`src/rtl/fetch_unit_if.sv`:
```
// Fetch-stage bus: ROM port, instruction-register handshake, redirect and issue count.
// The fetch unit is the master; the ROM/decode/execute side is the slave.
interface fetch_unit_if #(
   parameter int WORD_WIDTH = 24,
   parameter int OPC_WIDTH  = 8,
   parameter int PC_WIDTH   = 16
);
   logic [PC_WIDTH-1:0]   rom_addr;
   logic [WORD_WIDTH-1:0] rom_data;
   logic                  ir_valid;
   logic                  ir_ready;
   logic [OPC_WIDTH-1:0]  ir_opcode;
   logic [15:0]           ir_operand;
   logic [PC_WIDTH-1:0]   ir_pc;
   logic                  jmp_taken;
   logic [PC_WIDTH-1:0]   jmp_target;
   logic [15:0]           icount;

   modport master (
      output rom_addr, ir_valid, ir_opcode, ir_operand, ir_pc, icount,
      input  rom_data, ir_ready, jmp_taken, jmp_target
   );

   modport slave (
      input  rom_addr, ir_valid, ir_opcode, ir_operand, ir_pc, icount,
      output rom_data, ir_ready, jmp_taken, jmp_target
   );
endinterface

```
`src/rtl/fetch_unit.sv`:
```
// Two-state fetch/issue unit: one ROM read per FETCH, instruction held in ISSUE until accepted.
// Optional issue counter enabled by macro FETCH_ICOUNT_EN.
module fetch_unit #(
   parameter int                   WORD_WIDTH = 24,
   parameter int                   OPC_WIDTH  = 8,
   parameter int                   PC_WIDTH   = 16,
   parameter logic [OPC_WIDTH-1:0] RST_OPC    = '1
) (
   input  logic          clk,
   input  logic          rst,
   fetch_unit_if.master  bus
);
   localparam logic [0:0] S_FETCH = 1'b0;
   localparam logic [0:0] S_ISSUE = 1'b1;

   logic [0:0]           r_state;
   logic [PC_WIDTH-1:0]  r_pc;
   logic                 r_ir_valid;
   logic [OPC_WIDTH-1:0] r_opcode;
   logic [15:0]          r_operand;
   logic [PC_WIDTH-1:0]  r_ir_pc;
   logic                 w_hs;

   // ir_ready is only meaningful while an instruction is held
   assign w_hs = (r_state == S_ISSUE) && bus.ir_ready;

   always_ff @(posedge clk) begin
      if (rst) begin
         r_state    <= S_FETCH;
         r_pc       <= '0;
         r_ir_valid <= 1'b0;
         r_opcode   <= '0;
         r_operand  <= '0;
         r_ir_pc    <= '0;
      end else if (bus.jmp_taken) begin
         r_state    <= S_FETCH;
         r_pc       <= bus.jmp_target;
         r_ir_valid <= 1'b0;
      end else begin
         case (r_state)
            S_FETCH: begin
               r_opcode   <= bus.rom_data[WORD_WIDTH-1:16];
               r_operand  <= bus.rom_data[15:0];
               r_ir_pc    <= r_pc;
               r_ir_valid <= 1'b1;
               r_state    <= S_ISSUE;
            end
            default: begin
               if (w_hs) begin
                  r_pc       <= (r_opcode == RST_OPC) ? '0 : r_pc + 1'b1;
                  r_ir_valid <= 1'b0;
                  r_state    <= S_FETCH;
               end
            end
         endcase
      end
   end

   assign bus.rom_addr   = r_pc;
   assign bus.ir_valid   = r_ir_valid;
   assign bus.ir_opcode  = r_opcode;
   assign bus.ir_operand = r_operand;
   assign bus.ir_pc      = r_ir_pc;

`ifdef FETCH_ICOUNT_EN
   logic [15:0] r_icount;

   // A handshake counts even when a same-cycle jump discards the fall-through
   always_ff @(posedge clk) begin
      if (rst)       r_icount <= '0;
      else if (w_hs) r_icount <= r_icount + 16'd1;
   end

   assign bus.icount = r_icount;
`else
   assign bus.icount = '0;
`endif
endmodule

```
`src/flat_wrapper.sv`:
```
// flat-port wrapper written by rule: the top's interface ports become plain ports
module fetch_unit_flat 
#(
   parameter int                   WORD_WIDTH = 24,
   parameter int                   OPC_WIDTH  = 8,
   parameter int                   PC_WIDTH   = 16,
   parameter logic [OPC_WIDTH-1:0] RST_OPC    = '1
)
  (clk, rst, bus_rom_addr, bus_ir_valid, bus_ir_opcode, bus_ir_operand, bus_ir_pc, bus_icount, bus_rom_data, bus_ir_ready, bus_jmp_taken, bus_jmp_target);
  fetch_unit_if #(.WORD_WIDTH(WORD_WIDTH), .OPC_WIDTH(OPC_WIDTH), .PC_WIDTH(PC_WIDTH)) bus_i ();
  input  logic clk;
  input  logic rst;
  output wire logic [$bits(bus_i.rom_addr)-1:0] bus_rom_addr;
  output wire logic [$bits(bus_i.ir_valid)-1:0] bus_ir_valid;
  output wire logic [$bits(bus_i.ir_opcode)-1:0] bus_ir_opcode;
  output wire logic [$bits(bus_i.ir_operand)-1:0] bus_ir_operand;
  output wire logic [$bits(bus_i.ir_pc)-1:0] bus_ir_pc;
  output wire logic [$bits(bus_i.icount)-1:0] bus_icount;
  input wire logic [$bits(bus_i.rom_data)-1:0] bus_rom_data;
  input wire logic [$bits(bus_i.ir_ready)-1:0] bus_ir_ready;
  input wire logic [$bits(bus_i.jmp_taken)-1:0] bus_jmp_taken;
  input wire logic [$bits(bus_i.jmp_target)-1:0] bus_jmp_target;
  assign bus_rom_addr = bus_i.rom_addr;
  assign bus_ir_valid = bus_i.ir_valid;
  assign bus_ir_opcode = bus_i.ir_opcode;
  assign bus_ir_operand = bus_i.ir_operand;
  assign bus_ir_pc = bus_i.ir_pc;
  assign bus_icount = bus_i.icount;
  assign bus_i.rom_data = bus_rom_data;
  assign bus_i.ir_ready = bus_ir_ready;
  assign bus_i.jmp_taken = bus_jmp_taken;
  assign bus_i.jmp_target = bus_jmp_target;
  fetch_unit #(.WORD_WIDTH(WORD_WIDTH), .OPC_WIDTH(OPC_WIDTH), .PC_WIDTH(PC_WIDTH), .RST_OPC(RST_OPC)) u_core (.clk(clk), .rst(rst), .bus(bus_i));
endmodule
```
`config.mk`:
```
export PLATFORM = ihp-sg13g2
export DESIGN_NAME = fetch_unit_flat
export DESIGN_NICKNAME = d
export VERILOG_FILES = /design/src/rtl/fetch_unit_if.sv /design/src/rtl/fetch_unit.sv /design/src/flat_wrapper.sv
export SDC_FILE = /design/constraint.sdc
export NUM_CORES = 1
export LEC_CHECK = 0
export BUFFER_PORTS_ARGS = -buffer_cell sg13g2_buf_1
export CORE_MARGIN = 20
export CORE_UTILIZATION = 45
export DETAILED_ROUTE_END_ITERATION = 7
export GPL_TIMING_DRIVEN = 0
export PLACE_DENSITY = 0.86
export SLEW_MARGIN = 30
export SYNTH_ARGS = -nofsm -noshare
export SYNTH_HDL_FRONTEND = slang
export SYNTH_SLANG_ARGS = --single-unit
```
`constraint.sdc`:
```
create_clock -name clk -period 1.25 [get_ports clk]
set_input_delay 0.0625 -clock clk [delete_from_list [all_inputs] [get_ports clk]]
set_output_delay 0.0625 -clock clk [all_outputs]
set_load 0.02 [all_outputs]
```
; ---- Word-level counts from Yosys, hierarchy flattened
; Index checks and enable logic that the tools add are counted.
[op_classes]
bitwise_logic = 2
add_sub_neg = 1
n_eq_ne = 2
n_reduce_logical = 6
mux = 8
[op_table]
columns = cell, n
row1 = 16-bit two-way mux, 4
row2 = 16-bit by 1-bit adder with 16-bit output (second input constant), 1
row3 = 8-bit == test (second input constant), 1
row4 = 1-bit two-way mux, 4
row5 = 2-bit AND reduction, 2
row6 = 2-bit nonzero test, 2
row7 = 2-bit inequality test (second input constant), 1
row8 = 1-bit NOT, 2
row9 = 2-bit OR reduction, 1
row10 = 1-bit logical AND, 1
[word_totals]
word_cells = 25
regBits = 58
in_bits = 44

; ---- Longest topological paths before layout
; Gate-level depths: netlist of run 1.
[logic_depth]
ltp_word = 5
ltp_mapped = 7

; ---- Worst setup path before layout of run 1
; No wires, ideal clock.
[synth_path]
path_kind = register to register
from = register u_core.r_pc[0], in the netlist u_core.bus.rom_addr[0]
to = register u_core.r_pc[11], in the netlist u_core.bus.rom_addr[11]
t_arrival_ns = 1.069
path_slack_ns = 0.057
required_time_ns = 1.126
setup_ns = 0.124
path_buffers = 2
period_less_slack_ns = 1.193
stages_incl_launch_ff = 8
cell_sequence = dfrbpq_1 > buf_8 > nand4_1 > buf_4 > or4_2 > a21o_1 > a221oi_1 > nor2_1
[synth_via]
elab_chain_cells = 5
[synth_rtl]
columns = element, line_no
row1 = "start, declared", fetch_unit.sv:17  ; logic [PC_WIDTH-1:0] r_pc;
row2 = "start signal, assigned", fetch_unit.sv:37  ; r_pc <= bus.jmp_target;
row3 = "start signal, assigned", fetch_unit.sv:50  ; r_pc <= (r_opcode == RST_OPC) ? '0 : r_pc + 1'b1;
row4 = 16-bit by 1-bit adder with 16-bit output, fetch_unit.sv:50
row5 = 16-bit two-way mux, fetch_unit.sv:50
row6 = 16-bit two-way mux, fetch_unit.sv:49  ; if (w_hs) begin
row7 = 16-bit two-way mux, fetch_unit.sv:40  ; case (r_state)
row8 = 16-bit two-way mux, fetch_unit.sv:35  ; end else if (bus.jmp_taken) begin
; Every way passes these cells. The select of a mux whose other input is x is not followed.
; A chain may end at the register's enable or synchronous reset.

; ---- Worst setup path in the final report of run 1
[layout_path]
from = register u_core.r_pc[0], in the netlist u_core.bus.rom_addr[0]
to = register u_core.r_pc[14], in the netlist u_core.bus.rom_addr[14]
; The elaborated chain is that of the path after synthesis.

==> results.cfg, run 1 <==
[die]
num_rows = 28
num_tap_cells = 0
start_util_pct = 46.4
die_y_um = 149
die-area_um2 = 22100
core_um2 = 11400
die_w_um = 149
pin_count = 117

[yosys]
synth_area_leaders = dfrbpq_1 54%, nand2_1 12%, a21oi_1 9.6%
netlist.area_leader.share_pct = 53.6
yosys_register_bits = 58
yosys_warnings = 1
netlist_instances = 339
synth_top_cell_by_area = dfrbpq_1
syn_area_um2 = 5300
avgSynthCellArea_um2 = 15.6
seq_area_frac_synth_pct = 53.6
yosysUniqueCellTypes = 31

[worst_setup_path]
cp-start-kind = register
r2r-start = u_core.bus.rom_addr[0]
slowest_delay_ns = 0.25
crit_chain = buf_8 > nand4_1 > buf_4 > or4_1 > a21o_1 > a221oi_1 > nor2_1
required_ns = 1.46
endpoint_kind = register
r2r_setup_slack_ns = 0.06
critPathKind = register to register
critPathMaxFanout = 8
crit_slowest_cell = or4_1
r2r_cells = 7
critPathArrivalTime_ns = 1.39
crit_family = simple AND/OR/NAND/NOR gates
reg2reg_to = u_core.bus.rom_addr[14]
path_buf_inv = 2

[hold_path]
hold_class = input port to register
hold_end = u_core.bus.rom_addr[3]
holdCritStartpoint = bus_jmp_target[3]
hold_depth = 3

[sta]
finalWorstSetupSlack_ns = 0.0604
tightest_slew_ns = 0.377
slew_headroom_pct = 85.0
hold_viol = 0
fin_crit_ns = 1.19
fmax_mhz = 841
skew_ns = 0.00522
maxSlewViolCount = 0
holdWs_ns = 0.0242
rsz0062_at_grt = yes
drv_fanout = 1
setup_violations = 0
fin_crit_sh_pct = 95.2

[cells_and_area]
multi_input_area_um2 = 2100
antenna_cells = 0
register_area_um2 = 2850
fill_cells = 577
drive_above_1_share_pct = 5.83
area_growth_pct = 48.5
final_util_pct = 68.9
fin_area_um2 = 7870
layout.nets = 640

[grt]
globalRouteOverflowTotal = 0
grt_usage_pct = 8.79
first_global_vias = 3139
grt_pass1_wl_um = 21300
grt_antenna_before_repair = 0
grt_max_degree = 17

[flow_run]
drv_cap = 0

[cts]
insertion_delay_ns = 0.33
cts_max_path_buffers = 2
cts_sinks = 58
cts_root_buf = buf_4
path_clk_slew_ns = 0.03
htreeDepth = 4
cts_tree = built
numCtsBuffers = 17

[placement]
dp_hpwl_um = 10800
place_ws_ns = -0.108
place_congestion = 0.538
placed_area_um2 = 6720
portBuffers = 99

[power]
max-vdd-ir-drop_v = 0.0250
p_leak_nw = 268
p_per_area_nw_per_um2 = 597

[outcome]
outcome = complete, but fails checks
violations = fanout limit

[route]
drc = 0
via_per_inst = 5.23
wl_per_cell_um = 23.3
wl_metal3_um = 5870
drt_wl_total_um = 14000
first_iter_violations = 199
ant_nets = 0
wl_metal4_um = 636
via_count = 3140
wl_metal2_um = 7500
dr.pass1.iters = 5
cells in the mapped netlist:
library cell and instances:
nand3b_1 2, dfrbpq_1 58, buf_2 2, a22oi_1 19, buf_8 1, buf_4 2, nor2b_1 8, tiehi 1
a21oi_2 1, tielo 1, nor4_1 3, a21o_1 4, nand3_1 3, o21ai_1 6, buf_1 35, and2_1 7
or4_1 1, nor3_1 3, a21oi_1 56, or4_2 1, nand2_1 88, xnor2_1 2, nand4_1 7, a221oi_1 2
and3_1 3, nand2b_1 1, nor2_1 12, inv_1 5, or2_1 1, mux2_1 1, and4_1 3
sequential cells by signal, indices dropped and copies added, names as in the netlist:
signal                 flops
u_core.bus.rom_addr       16
u_core.bus.ir_pc          16
u_core.bus.ir_opcode       8
u_core.bus.ir_valid        1
u_core.r_state             1
u_core.bus.ir_operand     16
through the flow:
stage	setup TNS [ns]	instances	total power [mW]
5_1_grt	-0.00296	600	4.85
3_3_place_gp	0	510	3.07
3_5_place_dp	-0.357	534	3.10
4_1_cts	0	598	4.70
6_report	0	600	4.70
2_1_floorplan	0	411	2.94
cell type report:
class	count	area share [%]
clock inverters	6	0.415
repair buffers	168	20.8
inverters	5	0.346
flip-flops and latches	58	36.2
multi-input cells	234	26.7
clock buffers	17	4.98
tie cells	74	6.82
plain buffers	38	3.73
kinds of logic after synthesis:
| logic type | after synthesis | synth area share, % |
|---|---|---|
| compound gates | 88 | 16.3 |
| xor+xnor | 2 | 0.548 |
| simple gates | 143 | 22.3 |
| other cells | 2 | 0.274 |
| buf+inv | 45 | 6.64 |
| mux | 1 | 0.342 |
| flops | 58 | 53.6 |
worst reg2reg max path: cells and delay by family (launching register included):
family / cells / stage delay, ns
simple gates: 3 / 0.40
compound gates: 2 / 0.27
flops: 1 / 0.20
buf+inv: 2 / 0.19
per-layer routing:
layer   GRT usage, %  part of all wire, %
Metal4         0.362                  4.5
Metal3          12.9                   42
Metal2          23.2                   54
Metal5             0               0.0071
cell usage in the layout (no fill, tap or decap):
cell type / count
a21o_1: 4
a21oi_1: 55
a21oi_2: 2
a221oi_1: 2
a22oi_1: 19
and2_1: 7
and3_1: 3
and4_1: 2
and4_2: 1
buf_1: 158
buf_2: 2
buf_4: 5
buf_8: 19
dfrbpq_1: 54
dfrbpq_2: 4
dlygate4sd3_1: 39
inv_1: 11
mux2_1: 1
nand2_1: 87
nand2_2: 1
nand2b_1: 1
nand3_1: 3
nand3b_1: 2
nand4_1: 7
nor2_1: 12
nor2b_1: 8
nor3_1: 3
nor4_1: 3
o21ai_1: 6
or2_1: 1
or4_1: 1
or4_2: 1
tiehi: 58
tielo: 16
xnor2_1: 2
worst max-delay path by stage:
stage / startpoint / to / slack [ns] / cells after the start
2_1_floorplan: u_core.bus.rom_addr[0] / u_core.bus.rom_addr[11] / 0.06 / 7
3_3_place_gp: u_core.bus.rom_addr[1] / u_core.bus.rom_addr[11] / 0.07 / 6
3_5_place_dp: u_core.bus.rom_addr[0] / u_core.bus.rom_addr[15] / -0.11 / 8
4_1_cts: u_core.bus.rom_addr[0] / u_core.bus.rom_addr[11] / 0.003 / 8
5_1_grt: u_core.bus.rom_addr[6] / u_core.bus.rom_addr[12] / -0.002 / 6
6_report: u_core.bus.rom_addr[0] / u_core.bus.rom_addr[14] / 0.06 / 7
report_power, final:
part | switching, mW | total [mW] | internal, mW
clock | 0.542 | 1.52 | 0.976
combinational | 0.288 | 0.503 | 0.215
sequential | 0.0509 | 2.68 | 2.63
total | 0.881 | 4.70 | 3.82
timing repair:
item,CTS,global route
setup buffers,2,4
endpoints found under the setup margin,5,5
hold buffers,39,0
hold endpoints to repair,40,0
gates resized for setup,8,12
pin swaps,1,6
(Power assumes the default switching activity.)
==> run 2: changes to the inputs <==
Settings changed: ABC_AREA from default to 1, PLACE_DENSITY 0.86 to 0.87, SLEW_MARGIN 30 to 10.
==> run 2 against run 1 <==
The run ends with fanout limit, setup timing unresolved. Die area is 4.8% lower. Worst setup slack worse by 0.24 ns. Core utilization is 2.8 points higher. Total power is 4.6% higher. Clock-buffer cell count is 9 higher. Sequential share of layout area is 1.0 points higher. Synthesized area is 6.5% lower. Maximum frequency is 17% lower. Cell area is 2.7% lower. Hold slack better by 0.0056 ns. Via count is 3.8% lower. Critical path type unchanged. Largest cell class unchanged.
==> results.cfg, run 2 <==
[yosys]
synthFlopType = dfrbpq_1
netlist_instances = 315
seq_area_frac_synth_pct = 57.3
yosys_register_bits = 58
synthTopCellsByCount = 61 x a21oi_1, 58 x dfrbpq_1, 53 x inv_1
yosysUniqueCellTypes = 20
synth_xor_area_share_pct = 0
synth_comb_area_leader = compound AO/OA/AOI/OAI gates
yosys_warnings = 1
muxShareOfSynthArea_pct = 0
syn_area_um2 = 4960
synth_top_cell_by_area = dfrbpq_1
avgSynthCellArea_um2 = 15.7
synth-simple-area-share_pct = 8.39
yosysMostFrequentCell = a21oi_1
synth_compound_area_share_pct = 23.2
synth_area_leaders = dfrbpq_1 57%, a21oi_1 11%, o21ai_1 8.4%
netlist.area_leader.share_pct = 57.3

[route]
via_per_inst = 5.10
dr.pass1.iters = 4
wl_metal2_um = 8000
routed.top_layer = Metal4
wl_metal4_um = 428
first_iter_violations = 210
drt_wl_total_um = 14000
ant_nets = 0
wl_per_cell_um = 23.6
drc = 0
via_count = 3022
wl_metal3_um = 5560

[cells_and_area]
area_growth_pct = 54.5
fin_area_um2 = 7650
layout_commonest_cell = buf_1
final_cell_mix = 167 x buf_1, 60 x a21oi_1, 58 x inv_1, 58 x tiehi, 54 x dfrbpq_1
drive_above_1_share_pct = 6.76
instances_no_fill = 592
antenna_cells = 0
fill_cells = 499
layout.nets = 623

[sta]
rsz0062_at_grt = yes
skew_ns = 0.00459
fin_crit_ns = 1.43
slew_headroom_pct = 91.4
fin_setup_tns_ns = -0.575
drv_fanout = 1
fin_crit_sh_pct = 115
maxSlewViolCount = 0
tightest_slew_ns = 0.216
finalWorstSetupSlack_ns = -0.183
setup_violations = 6
hold_viol = 0
fmax_mhz = 698

[worst_setup_path]
r2r-start = u_core.bus.rom_addr[0]
cp-start-kind = register
required_ns = 1.46
critPathKind = register to register
critPathArrivalTime_ns = 1.64
critPathMaxFanout = 4
reg2reg_to = u_core.bus.rom_addr[15]
r2r_cells = 11
r2r_setup_slack_ns = -0.18
endpoint_kind = register

[cts]
cts_tree = built
insertion_delay_ns = 0.33
cts_sinks = 58
path_clk_slew_ns = 0.03
htreeDepth = 4
cts_root_buf = buf_4
numCtsBuffers = 17
cts_max_path_buffers = 2

[power]
p_total_mw = 4.91
p_per_area_nw_per_um2 = 642
max-vdd-ir-drop_v = 0.00698
p_leak_nw = 239

[placement]
place_congestion = 0.575
portBuffers = 98
placed_area_um2 = 6320
dp_hpwl_um = 10200
placed_cells = 502

[grt]
grt_antenna_before_repair = 0
grt_max_degree = 17
grt_pass1_wl_um = 21300
first_global_vias = 3041
grt_usage_pct = 9.25
globalRouteOverflowTotal = 0

[die]
die-area_um2 = 21000
die_y_um = 145
pin_count = 117
die_w_um = 145
core_um2 = 10700
start_util_pct = 46.4
num_tap_cells = 0
num_rows = 27

[hold_path]
hold_class = input port to register
hold_end = u_core.bus.rom_addr[15]
holdCritStartpoint = bus_ir_ready
hold_depth = 5

[outcome]
violations = fanout limit, setup timing
outcome = complete, but fails checks

[flow_run]
drv_cap = 0
==> run 2: per-stage QoR <==
step / hold WS, ns / util (%) / setup WS (ns)
final: 0.0298 / 71.7 / -0.183
after global routing: 0.00989 / 71.7 / -0.314
after CTS: 0.00431 / 70.9 / -0.172
after detailed placement: 0.224 / 59.2 / -0.461
after global placement: 0.223 / 58.0 / -0.361
after floorplan: 0.162 / - / -0.210
==> run 2: worst max path at each step <==
stage	startpoint	to	depth (start not counted)
final	u_core.bus.rom_addr[0]	u_core.bus.rom_addr[15]	11
after floorplan	u_core.bus.rom_addr[0]	u_core.bus.rom_addr[15]	10
after global placement	u_core.bus.rom_addr[0]	u_core.bus.rom_addr[15]	10
after global routing	u_core.bus.rom_addr[1]	u_core.bus.rom_addr[15]	11
after detailed placement	u_core.bus.rom_addr[0]	u_core.bus.rom_addr[15]	10
after CTS	u_core.bus.rom_addr[0]	u_core.bus.rom_addr[15]	11
==> run 2: kinds of logic (layout without fill, tap and decap cells) <==
group           count (synthesis)  in the layout
compound gates                123            123
buf+inv                        87            292
flops                          58             58
simple gates                   45             45
other cells                     2             74
==> run 2: area by class of cell <==
class                   count  area (µm²)  area share, %
multi-input cells         168        1590           20.8
repair buffers            173        1650           21.5
flip-flops and latches     58        2850           37.2
clock buffers              26         457           5.97
tie cells                  74         537           7.02
plain buffers              33         240           3.13
inverters                  54         301           3.93
clock inverters             6        32.7          0.427
==> run 2: critical path: stages (launching register included) <==
cell      delay (ns)
dfrbpq_2        0.19
nand2_2         0.07
nor3_2          0.10
nand4_1         0.19
nor3_2          0.14
nand4_1         0.11
buf_2           0.12
nor3_2          0.13
nand2_2         0.08
nand2_2         0.03
nand3_1         0.07
a21oi_1         0.07
==> run 2: where the power goes <==
group / total (mW) / switching (mW) / internal (mW)
Sequential: 2.71 / 0.0524 / 2.66
Clock: 1.65 / 0.594 / 1.06
Combinational: 0.548 / 0.335 / 0.213
Total: 4.91 / 0.981 / 3.93
==> run 2: what timing repair did <==
item | CTS | global route
pin swaps | 7 | 5
endpoints found under the setup margin | 8 | 35
hold buffers | 42 | 0
hold endpoints to repair | 40 | 0
setup buffers | 8 | 9
gates resized for setup | 2 | 10
==> run 2: routing by layer <==
layer | GRT usage (%) | vias up
Metal1 | - | 1555
Metal2 | 26.2 | 1382
Metal3 | 12.6 | 85
Metal4 | 0 | 0
Metal5 | 0 | -
